File: src/rtl/mem_port_arbiter_pkg.sv
// Shared constants for the data-memory port arbiter: default widths,
// requester identifiers and access-op encodings.
package mem_port_arbiter_pkg;

  localparam int unsigned ADDR_W_DEF   = 30;
  localparam int unsigned DATA_W_DEF   = 32;
  localparam int unsigned DEPTH_DEF    = 512;
  localparam int unsigned MAX_WAIT_DEF = 4;

  localparam logic REQ_CPU = 1'b0;
  localparam logic REQ_EXT = 1'b1;

  localparam logic OP_RD = 1'b0;
  localparam logic OP_WR = 1'b1;

endpackage

File: src/rtl/mem_port_arbiter_starve_ctr.sv
// Saturating count of consecutive cycles the EXT port has waited; signals
// when EXT must override the CPU's fixed priority.
module arb_starve_ctr #(
  parameter int unsigned MAX_WAIT = 4
) (
  input  logic clk,
  input  logic rst,
  input  logic ext_req,
  input  logic ext_issue,
  output logic ext_override
);

  localparam int unsigned CW = (MAX_WAIT < 1) ? 1 : $clog2(MAX_WAIT + 1);

  logic [CW-1:0] wait_cnt;

  always_ff @(posedge clk) begin
    if (rst || !ext_req || ext_issue) begin
      wait_cnt <= '0;
    end else if (wait_cnt != CW'(MAX_WAIT)) begin
      wait_cnt <= wait_cnt + CW'(1);
    end
  end

  assign ext_override = (wait_cnt == CW'(MAX_WAIT));

endmodule

File: src/rtl/mem_port_arbiter.sv
// Two-requester arbiter for the single data-memory port: CPU has fixed
// priority, EXT is guaranteed a slot by the starvation counter.
module mem_port_arbiter
  import mem_port_arbiter_pkg::*;
#(
  parameter int unsigned ADDR_W   = ADDR_W_DEF,
  parameter int unsigned DATA_W   = DATA_W_DEF,
  parameter int unsigned DEPTH    = DEPTH_DEF,
  parameter int unsigned MAX_WAIT = MAX_WAIT_DEF
) (
  input  logic              CLOCK,
  input  logic              RESET,
  input  logic              CpuReq,
  input  logic              CpuWEN,
  input  logic [ADDR_W-1:0] CpuAddr,
  input  logic [DATA_W-1:0] CpuWData,
  output logic              CpuAck,
  output logic [DATA_W-1:0] CpuRData,
  output logic              CpuStall,
  input  logic              ExtReq,
  input  logic              ExtWEN,
  input  logic [ADDR_W-1:0] ExtAddr,
  input  logic [DATA_W-1:0] ExtWData,
  output logic              ExtAck,
  output logic [DATA_W-1:0] ExtRData,
  output logic              MemEN,
  output logic              MemWEN,
  output logic [ADDR_W-1:0] MemAddr,
  output logic [DATA_W-1:0] MemWData,
  input  logic [DATA_W-1:0] MemRData,
  output logic              ErrFlag
);

  logic              inflight_q, owner_q, op_q, oor_q, err_q;
  logic              cpu_elig, ext_elig, issue, win, win_wen, in_range;
  logic              ext_override, ack_ok, rd_ok;
  logic [ADDR_W-1:0] win_addr;
  logic [DATA_W-1:0] win_wdata;

  arb_starve_ctr #(.MAX_WAIT(MAX_WAIT)) u_starve (
    .clk          (CLOCK),
    .rst          (RESET),
    .ext_req      (ExtReq),
    .ext_issue    (issue && (win == REQ_EXT)),
    .ext_override (ext_override)
  );

  // Reset gates issue and every output so nothing leaks during the reset cycle.
  always_comb begin
    cpu_elig  = !RESET && CpuReq && !(inflight_q && owner_q == REQ_CPU);
    ext_elig  = !RESET && ExtReq && !(inflight_q && owner_q == REQ_EXT);
    issue     = cpu_elig || ext_elig;
    if (cpu_elig && ext_elig) win = ext_override ? REQ_EXT : REQ_CPU;
    else                      win = ext_elig ? REQ_EXT : REQ_CPU;
    win_addr  = (win == REQ_EXT) ? ExtAddr  : CpuAddr;
    win_wdata = (win == REQ_EXT) ? ExtWData : CpuWData;
    win_wen   = (win == REQ_EXT) ? ExtWEN   : CpuWEN;
    in_range  = 64'(win_addr) < 64'(DEPTH);

    MemEN     = issue;
    MemWEN    = issue && win_wen && in_range;
    MemAddr   = issue ? win_addr  : '0;
    MemWData  = issue ? win_wdata : '0;

    ack_ok    = !RESET && inflight_q;
    rd_ok     = ack_ok && op_q == OP_RD && !oor_q;
    CpuAck    = ack_ok && owner_q == REQ_CPU;
    ExtAck    = ack_ok && owner_q == REQ_EXT;
    CpuRData  = (CpuAck && rd_ok) ? MemRData : '0;
    ExtRData  = (ExtAck && rd_ok) ? MemRData : '0;
    CpuStall  = !RESET && CpuReq && !CpuAck;
    ErrFlag   = !RESET && err_q;
  end

  always_ff @(posedge CLOCK) begin
    if (RESET) begin
      inflight_q <= 1'b0;
      owner_q    <= REQ_CPU;
      op_q       <= OP_RD;
      oor_q      <= 1'b0;
      err_q      <= 1'b0;
    end else begin
      inflight_q <= issue;
      owner_q    <= win;
      op_q       <= win_wen ? OP_WR : OP_RD;
      oor_q      <= issue && !in_range;
      err_q      <= err_q || (issue && !in_range);
    end
  end

endmodule

File: config.mk
export PLATFORM = asap7
export DESIGN_NAME = mem_port_arbiter
export DESIGN_NICKNAME = d
export VERILOG_FILES = /design/src/rtl/mem_port_arbiter_pkg.sv /design/src/rtl/mem_port_arbiter_starve_ctr.sv /design/src/rtl/mem_port_arbiter.sv
export SDC_FILE = /design/constraint.sdc
export NUM_CORES = 1
export LEC_CHECK = 0
export BUFFER_PORTS_ARGS = -buffer_cell BUFx2_ASAP7_75t_R
export CORE_ASPECT_RATIO = 0.9
export CORE_UTILIZATION = 37
export CORNER = TC
export DETAILED_ROUTE_END_ITERATION = 10
export GPL_ROUTABILITY_DRIVEN = 0
export MAX_ROUTING_LAYER = M5
export PLACE_DENSITY = 0.86
export RECOVER_POWER = 50
export SLEW_MARGIN = 10
export SYNTH_ARGS = -nofsm -noshare
export SYNTH_HDL_FRONTEND = slang
export SYNTH_SLANG_ARGS = --single-unit
export TNS_END_PERCENT = 1
File: constraint.sdc
# times in ps, capacitances in fF
create_clock -name CLOCK -period 495 [get_ports CLOCK]
set_input_delay 24.75 -clock CLOCK [delete_from_list [all_inputs] [get_ports CLOCK]]
set_output_delay 24.75 -clock CLOCK [all_outputs]
set_load 0.5 [all_outputs]
==> run_results.csv, run 1 <==
group,metric,value,unit
run_status,status,"finished clean",
place,place_inst,628,
yosys,synth_cell_type_count,26,
clock_tree,cts_root_buf,"BUFx2",
timing,clock-skew-final,2.48,ps
drt,first_iter_violations,135,
cells_and_area,multi_input_area,23.4,sq um
floorplanning,rows,30,
yosys,ys_ff_latch,8,
critical_path,r2r-end,"err_q",
yosys,synth_comb_area_leader,"simple AND/OR/NAND/NOR gates",
clock_tree,cts_resized,0,
drt,ant_nets,0,
clock_tree,cts_hold_buf,0,
yosys,yosys-top-cells-area,"AND2x2, AO21x1, AND3x1",
floorplanning,fp.dieW,11.2,um
cells_and_area,ff_latch_area,2.33,sq um
clock_tree,clock_sinks,8,
critical_path,criticalPathCategory,"flip-flop to output pin",
job,cap_viol_max_count,0,
yosys,synth-simple-area-share,0.554,
yosys,synth_nets,460,
yosys,yosysTopAreaCell,"AND2x2",
cells_and_area,drive_above_1_share,0.736,
yosys,netlist_area,28.2,sq um
critical_path,worst_setup_path_start_kind,"flip-flop",
min_path,hp-class,"input pin to flip-flop",
critical_path,ff2ff_setup_slack,136,ps
cells_and_area,syn_to_final_growth,76.9,%
timing,rsz0062_at_grt,"no",
drt,routed-wl-m3,470,um
critical_path,r2r_start,"owner_q",
power_and_ir_drop,powerDensity,2320,nW/um^2
yosys,synthXorXnorAreaFrac,0.00569,
yosys,synth-compound-area-share,0.271,
floorplanning,fp.dieArea,115,sq um
timing,fin_crit_sh,0.861,
place,dpl.hpwl,1100,um
yosys,synth_cells,298,
yosys,synth_fa_ha_area_frac,0,
critical_path,endpoint,"MemWEN",
cells_and_area,layout.cells.non_filler,631,
yosys,synth_top_cell_area_share,0.335,
cells_and_area,diodes,0,
global_routing,grtUsageTotal,0.165,
clock_tree,cts_setup_buffers,0,
clock_tree,clkTransAtPathRegs,15,ps
floorplanning,start_util,0.381,
yosys,synth_async_sr_flop_share,0,
global_routing,grt_max_degree,72,
yosys,avgSynthCellArea,0.0945,sq um
place,io_buffers,293,
drt,drt_pass1_iterations,4,
place,post_dp_cell_area,49.6,sq um
cells_and_area,fillCellCount,455,
critical_path,cp-end-kind,"output pin",
drt,wl_per_cell,1.98,um
timing,relSlewSlack,0.389,
drt,num_vias,3971,
global_routing,grt_pass1_wl,1890,um
clock_tree,tritoncts,"built",
drt,top_layer_used,"M5",
global_routing,grt_overflow,0,
power_and_ir_drop,peakVddDrop,0.000765,V
timing,finalHoldViolations,0,
drt,wl,1250,um
timing,setup-tns-final,0,ps
critical_path,worst_r2r_path_depth,6,
cells_and_area,layout.nets,735,
global_routing,first_global_vias,3976,
drt,drc,0,
clock_tree,h-tree-depth,1,
floorplanning,core,73.9,sq um
timing,maxSlewViolCount,0,
timing,setup-violations-final,0,
critical_path,cp_max_fo,71,
yosys,yosys_warnings,1,
floorplanning,ios,294,
yosys,synth_seq_area_share,0.0828,
yosys,ys.flop_type,"DFFHQNx1",
drt,via_per_inst,6.29,
floorplanning,die_y,10.3,um
drt,m4_length,250,um
power_and_ir_drop,p_leak,54.5,nW
drt,m2_length,395,um
clock_tree,cts_buffers,3,
critical_path,startpoint,"owner_q",
clock_tree,cts.path.max_buffers,2,
cells_and_area,fin_area,49.8,sq um
critical_path,arrival,402,ps
cells_and_area,final_util,0.674,
timing,min_period,426,ps
timing,tightest_slew,196,ps
critical_path,crit_required,470,ps
clock_tree,clk_latency,38,ps
timing,fmax,2350,MHz
area by class of cell:
class	count	area share
Multi-Input combinational cell	253	0.470
Inverter	11	0.0102
Timing Repair Buffer	296	0.434
Clock buffer	3	0.00439
Tap cell	60	0.0351
Sequential cell	8	0.0468
power by group:
| group | switching, mW | internal (mW) | total, mW |
|---|---|---|---|
| clock network | 0.00603 | 0.00617 | 0.0122 |
| logic | 0.0318 | 0.0496 | 0.0814 |
| registers | 0.00118 | 0.0207 | 0.0219 |
cell usage after synthesis (all sizes together) (2+ instances only):
| library cell | number |
|---|---|
| OR2 | 2 |
| AND2 | 108 |
| BUF | 26 |
| OR3 | 5 |
| DFFHQN | 8 |
| OAI21 | 2 |
| OA211 | 4 |
| AOI22 | 2 |
| AO21 | 63 |
| AND4 | 4 |
| NOR2 | 2 |
| OR5 | 8 |
| AND3 | 43 |
| INV | 11 |
| AO22 | 2 |
metrics by stage:
step                      hold WS (ps)  setup slack [ps]  power [mW]
after floorplan                   36.6               184      0.0620
after global placement            63.4               122       0.103
after detailed placement          64.4               116       0.104
after CTS                         21.3              72.2       0.116
after global routing              22.2              55.2       0.120
final                             22.5              68.6       0.116
cells in the final DEF (no fill, tap or decap), types with 2 or more instances in the layout:
master,count
OR5x1,8
AOI22x1,2
AO21x1,63
INVx1,9
OA211x2,4
NOR2x1,2
AND4x1,4
AND3x1,43
BUFx2,297
DFFHQNx1,8
OR2x2,2
OR3x1,5
AND2x2,108
BUFx3,2
INVx2,2
OAI21x1,2
layer usage:
layer / track usage / vias to the layer above
M3: 0.213 / 426
M6: - / 0
M5: 0.0823 / 0
M2: 0.236 / 1823
M4: 0.104 / 142
M7: - / -
M1: - / 1580
worst min-delay path by stage:
stage                     start  endpoint  cells past startpoint
after floorplan           RESET      op_q                      2
after global placement    RESET      op_q                      3
after detailed placement  RESET      op_q                      3
after CTS                 RESET      op_q                      3
after global routing      RESET      op_q                      3
final                     RESET      op_q                      3
cells by family (layout without fill, tap and decap cells):
kind of cell / after synthesis / count (layout)
compound gates: 78 / 78
simple gates: 174 / 174
flops: 8 / 8
xor+xnor: 1 / 1
buf+inv: 37 / 310
worst max-delay path, stage by stage, from the launching register on:
cell and delay [ps]:
DFFHQNx1 69, OA211x2 47, OAI21x1 19, BUFx3 56
OR5x1 71, AOI22x1 18, AND5x1 41, BUFx2 20
registers in the layout (all words and copies together), names as in the netlist:
register and count:
u_starve.wait_cnt 3, err_q 1, inflight_q 1, oor_q 1, op_q 1, owner_q 1
Note: power is estimated with default switching activity, not from simulation.
==> inputs of run 2 (changes only) <==
--- a/config.mk
+++ b/config.mk
@@ -5,9 +5,10 @@
 export SDC_FILE = /design/constraint.sdc
 export NUM_CORES = 1
 export LEC_CHECK = 0
+export ABC_AREA = 1
 export BUFFER_PORTS_ARGS = -buffer_cell BUFx2_ASAP7_75t_R
 export CORE_ASPECT_RATIO = 0.9
-export CORE_UTILIZATION = 37
+export CORE_UTILIZATION = 39
 export CORNER = TC
 export DETAILED_ROUTE_END_ITERATION = 10
 export GPL_ROUTABILITY_DRIVEN = 0
==> run_results.csv, run 2 <==
group,metric,value,unit
run_status,status,"finished clean",
power_and_ir_drop,p_sw,47.3,uW
power_and_ir_drop,p_leak,54.2,nW
critical_path,cp-end-kind,"output pin",
critical_path,arrival,408,ps
clock_tree,cts_root_buf,"BUFx2",
critical_path,endpoint,"MemWEN",
timing,min_period,432,ps
critical_path,path_buf_inv,5,
global_routing,grt_overflow,0,
timing,setup-tns-final,0,ps
place,place_ws,120,ps
floorplanning,fp.dieW,11.4,um
cells_and_area,regMostFlops,"u_starve.wait_cnt",
clock_tree,clkTransAtPathRegs,16,ps
yosys,synth_nets,510,
timing,maxSlewViolCount,0,
floorplanning,core,78.2,sq um
power_and_ir_drop,clock_power_share,0.102,
yosys,synth_cells,348,
cells_and_area,layout.nets,788,
drt,num_vias,3955,
cells_and_area,layout.cells.non_filler,686,
cells_and_area,diodes,0,
cells_and_area,syn_to_final_growth,70.7,%
power_and_ir_drop,powerDensity,2320,nW/um^2
drt,via_per_inst,5.77,
global_routing,grt_max_degree,69,
yosys,yosysMostFrequentCell,"AND2x2",
clock_tree,clk_latency,38,ps
yosys,yosys_warnings,1,
clock_tree,cts_resized,0,
global_routing,grt_use_m2,0.210,
global_routing,grt_busiest_layer,"M3",
critical_path,r2r_start,"inflight_q",
yosys,ys.flop_type,"DFFHQNx1",
critical_path,slowest_stage,"BUFx2",
yosys,synth-simple-area-share,0.661,
floorplanning,start_util,0.397,
global_routing,grtUsageTotal,0.152,
clock_tree,cts.path.max_buffers,2,
critical_path,worst_setup_path_start_kind,"flip-flop",
floorplanning,rows,31,
cells_and_area,most-common-layout-cells,"BUFx2, AND2x2, NAND2x1",
power_and_ir_drop,combPwrFrac,0.721,
global_routing,first_global_vias,4056,
power_and_ir_drop,peakVddDrop,0.000778,V
cells_and_area,drive_above_1_share,0.614,
timing,setup-violations-final,0,
timing,rsz0062_at_grt,"no",
yosys,synth-compound-area-share,0.145,
yosys,netlist_area,31.0,sq um
power_and_ir_drop,p_seq_frac,0.177,
global_routing,use_m4,0.0849,
cells_and_area,final_util,0.677,
timing,clock-skew-final,2.30,ps
floorplanning,die_y,10.5,um
critical_path,cp_max_fo,43,
timing,relSlewSlack,0.397,
critical_path,ff2ff_setup_slack,144,ps
timing,finalHoldViolations,0,
timing,holdWs,26.2,ps
yosys,synth_async_sr_flop_share,0,
cells_and_area,final_common_cell,"BUFx2",
critical_path,cp.depth,10,
place,io_buffers,293,
place,post_dp_cell_area,52.8,sq um
timing,fin_crit_sh,0.874,
power_and_ir_drop,p_sw_frac,0.385,
global_routing,grt_pass1_wl,1810,um
drt,wl_per_cell,1.75,um
power_and_ir_drop,total_power,123,uW
yosys,synth_comb_area_leader,"simple AND/OR/NAND/NOR gates",
floorplanning,fp.dieArea,119,sq um
floorplanning,ios,294,
yosys,yosys-top-cells-area,"AND2x2, NAND2x1, AND3x1",
timing,fmax,2310,MHz
yosys,avgSynthCellArea,0.0891,sq um
critical_path,crit_chain,"INVx1 -> NOR2x1 -> NOR2x2 -> BUFx2 -> NOR2x1 -> BUFx3 -> INVx1 -> AND2x2 -> AND2x4 -> BUFx2",
cells_and_area,fin_area,52.9,sq um
critical_path,crit_required,470,ps
drt,drc,0,
power_and_ir_drop,p_int,75.7,uW
drt,wl,1200,um
clock_tree,h-tree-depth,1,
critical_path,startpoint,"owner_q",
yosys,synth_cell_type_count,19,
timing,setup_ws,62.5,ps
yosys,synth_seq_area_share,0.0752,
clock_tree,cts_buffers,3,
clock_tree,clock_sinks,8,
yosys,ys_ff_latch,8,
critical_path,cp_slowest_stage_delay,72,ps
yosys,synth_top_cell_area_share,0.217,
global_routing,m3_usage,0.212,
cells_and_area,largest_register_ff_count,3,
critical_path,criticalPathCategory,"flip-flop to output pin",
clock_tree,cts_setup_buffers,0,
yosys,synthTopCellsByCount,"AND2x2, NAND2x1, AND3x1",
clock_tree,tritoncts,"built",
min_path,hp-class,"input pin to flip-flop",
drt,first_iter_violations,55,
place,place_inst,683,
yosys,yosysTopAreaCell,"AND2x2",
critical_path,path_delay_family,"buffers and inverters",
place,dpl.hpwl,1080,um
drt,ant_nets,0,
clock_tree,cts_hold_buf,0,
critical_path,worst_r2r_path_depth,12,
drt,drt_pass1_iterations,4,
critical_path,r2r-end,"err_q",
yosys,synth_fa_ha_area_frac,0,
timing,tightest_slew,193,ps
yosys,synthXorXnorAreaFrac,0.00517,
job,cap_viol_max_count,0,
==> run 2: how the worst min path moves through the flow <==
| stage | start | to | cells after the start |
|---|---|---|---|
| after floorplan | RESET | err_q | 3 |
| after CTS | ExtReq | u_starve.wait_cnt[2] | 4 |
| after global routing | ExtReq | u_starve.wait_cnt[2] | 4 |
| final | ExtReq | u_starve.wait_cnt[2] | 4 |
| after global placement | ExtReq | u_starve.wait_cnt[2] | 4 |
| after detailed placement | ExtReq | u_starve.wait_cnt[2] | 4 |
==> run 2: power by group through the flow <==
stage                     clock network, mW  logic, mW  registers [mW]
after floorplan                           0     0.0471          0.0222
final                                0.0126     0.0887          0.0218
after global placement                    0     0.0882          0.0223
after global routing                 0.0135     0.0936          0.0218
after CTS                            0.0127     0.0894          0.0218
after detailed placement                  0     0.0892          0.0223
==> run 2: cells by family after synthesis <==
| family | Yosys count |
|---|---|
| AND/OR/NAND/NOR | 229 |
| buffers and inverters | 61 |
| XOR/XNOR | 1 |
| AO/OA/AOI/OAI | 49 |
| flip-flops | 8 |
==> run 2: layout make-up <==
class                   instances  area (sq um)
clock buffers                   3         0.219
fillers                       459          25.3
inverters                      36          1.60
multi-input cells             279          25.2
flip-flops and latches          8          2.33
well taps                      62          1.81
repair buffers                298          21.8
==> run 2: worst reg2reg max path, delay by kind of cell, from the launching register on <==
family | cells | stage delay [ps]
buffers and inverters | 2 | 67
AOI/OAI and AO/OA | 3 | 52
and+or+nand+nor | 7 | 155
DFF | 1 | 63
==> run 2: routing by layer <==
metal	part of all wire	routed length, um
M2	0.30	356
M3	0.40	479
M4	0.18	217
M5	0.12	146
M6	0	0
M7	0	0
==> inputs of run 3 (changes only) <==
--- a/config.mk
+++ b/config.mk
@@ -10,6 +10,7 @@
 export CORE_ASPECT_RATIO = 0.9
 export CORE_UTILIZATION = 39
 export CORNER = TC
+export CTS_BUF_LIST = BUFx4_ASAP7_75t_R BUFx8_ASAP7_75t_R BUFx16f_ASAP7_75t_R
 export DETAILED_ROUTE_END_ITERATION = 10
 export GPL_ROUTABILITY_DRIVEN = 0
 export MAX_ROUTING_LAYER = M5
==> run_results.csv, run 3 (synthesis gave the netlist of run 2 again) <==
group,metric,value,unit
run_status,status,"finished clean",
critical_path,worst_setup_path_start_kind,"flip-flop",
drt,num_vias,3965,
timing,clock-skew-final,1.17,ps
cells_and_area,final_common_cell,"BUFx2",
clock_tree,clk_latency,46,ps
min_path,hp-class,"input pin to flip-flop",
critical_path,cp-end-kind,"output pin",
critical_path,crit_required,470,ps
timing,maxSlewViolCount,0,
critical_path,criticalPathCategory,"flip-flop to output pin",
critical_path,arrival,416,ps
clock_tree,cts_hold_buf,0,
drt,drc,0,
timing,rsz0062_at_grt,"no",
clock_tree,clock_sinks,8,
power_and_ir_drop,p_sw_frac,0.371,
floorplanning,start_util,0.397,
place,io_buffers,293,
floorplanning,fp.dieW,11.4,um
floorplanning,rows,31,
cells_and_area,regMostFlops,"u_starve.wait_cnt",
clock_tree,cts.path.max_buffers,2,
min_path,min_path_cells,4,
timing,finalHoldViolations,0,
power_and_ir_drop,p_int,80.4,uW
min_path,worstHoldStart,"ExtReq",
drt,drt_pass1_iterations,4,
floorplanning,fp.dieArea,119,sq um
critical_path,cp_max_fo,43,
timing,tightest_slew,193,ps
floorplanning,die_y,10.5,um
clock_tree,clkTransAtPathRegs,13,ps
clock_tree,cts_root_buf,"BUFx4",
critical_path,worst_r2r_path_depth,12,
power_and_ir_drop,p_sw,47.4,uW
global_routing,grtUsageTotal,0.152,
drt,ant_nets,0,
critical_path,ff2ff_setup_slack,142,ps
timing,setup_ws,54.3,ps
power_and_ir_drop,p_leak,54.4,nW
cells_and_area,syn_to_final_growth,71.0,%
cells_and_area,drive_above_1_share,0.614,
timing,min_period,441,ps
timing,relSlewSlack,0.397,
drt,wl,1200,um
power_and_ir_drop,clock_power_share,0.135,
global_routing,grt_overflow,0,
drt,via_per_inst,5.78,
timing,fmax,2270,MHz
critical_path,r2r_start,"inflight_q",
power_and_ir_drop,total_power,128,uW
critical_path,r2r-end,"err_q",
global_routing,grt_max_degree,69,
power_and_ir_drop,combPwrFrac,0.694,
floorplanning,core,78.2,sq um
place,place_ws,120,ps
drt,first_iter_violations,51,
cells_and_area,layout.nets,788,
place,dpl.hpwl,1080,um
power_and_ir_drop,peakVddDrop,0.000885,V
drt,wl_per_cell,1.75,um
global_routing,first_global_vias,4057,
clock_tree,cts_resized,0,
floorplanning,ios,294,
min_path,min_to,"u_starve.wait_cnt[2]",
timing,fin_crit_sh,0.890,
clock_tree,tritoncts,"built",
timing,setup-violations-final,0,
power_and_ir_drop,powerDensity,2410,nW/um^2
cells_and_area,most-common-layout-cells,"BUFx2, AND2x2, NAND2x1",
job,cap_viol_max_count,0,
clock_tree,cts_buffers,3,
power_and_ir_drop,p_seq_frac,0.171,
global_routing,grt_pass1_wl,1810,um
cells_and_area,diodes,0,
clock_tree,h-tree-depth,1,
clock_tree,cts_setup_buffers,0,
cells_and_area,largest_register_ff_count,3,
timing,setup-tns-final,0,ps
run 3: cell count changes in the layout (fill, tap and decap cells not counted):
cell and change:
BUFx2 -3, BUFx4 +3
run 3: per-stage QoR:
stage               utilization  instances  hold WS (ps)  instance area, sq um
detailed placement        0.675        683          68.2                  52.8
floorplan                     -        348          37.7                  31.0
CTS                       0.679        686          18.1                  53.1
global route              0.678        686          21.3                  53.0
finish                    0.678        686          18.7                  53.0
global placement          0.675        683          68.4                  52.8
run 3: metal layers:
| layer | global-route usage | wire (um) | vias up |
|---|---|---|---|
| M3 | 0.212 | 480 | 376 |
| M2 | 0.210 | 357 | 1785 |
| M7 | - | 0 | - |
| M6 | - | 0 | 0 |
| M4 | 0.0849 | 216 | 170 |
| M1 | - | - | 1634 |
| M5 | 0.0740 | 146 | 0 |
run 3: worst max-delay path: stages, from the launching register on:
cell,delay (ps)
DFFHQNx1,61
INVx1,24
NOR2x1,20
NOR2x2,14
BUFx2,73
NOR2x1,25
BUFx3,41
INVx1,45
AND2x2,30
AND2x4,18
BUFx2,17
run 3: layout make-up:
class | instances | area (sq um)
tap | 62 | 1.81
sequential | 8 | 2.33
inverter | 36 | 1.60
timing repair buffer | 298 | 21.8
multi-input combinational | 279 | 25.2
fill | 456 | 25.2
clock buffer | 3 | 0.306
run 3: power groups by stage:
| stage | combinational [mW] | sequential (mW) | clock, mW |
|---|---|---|---|
| floorplan | 0.0471 | 0.0222 | 0 |
| global placement | 0.0882 | 0.0223 | 0 |
| detailed placement | 0.0892 | 0.0223 | 0 |
| CTS | 0.0894 | 0.0218 | 0.0173 |
| global route | 0.0936 | 0.0218 | 0.0182 |
| finish | 0.0887 | 0.0218 | 0.0173 |
run 3: how the worst max path moves through the flow:
stage	start	to	slack, ps	depth (start not counted)
floorplan	owner_q	MemWEN	168	11
global placement	inflight_q	MemWEN	126	13
detailed placement	inflight_q	MemWEN	120	13
CTS	inflight_q	MemWEN	68	13
global route	owner_q	MemWEN	39	10
finish	owner_q	MemWEN	54	10
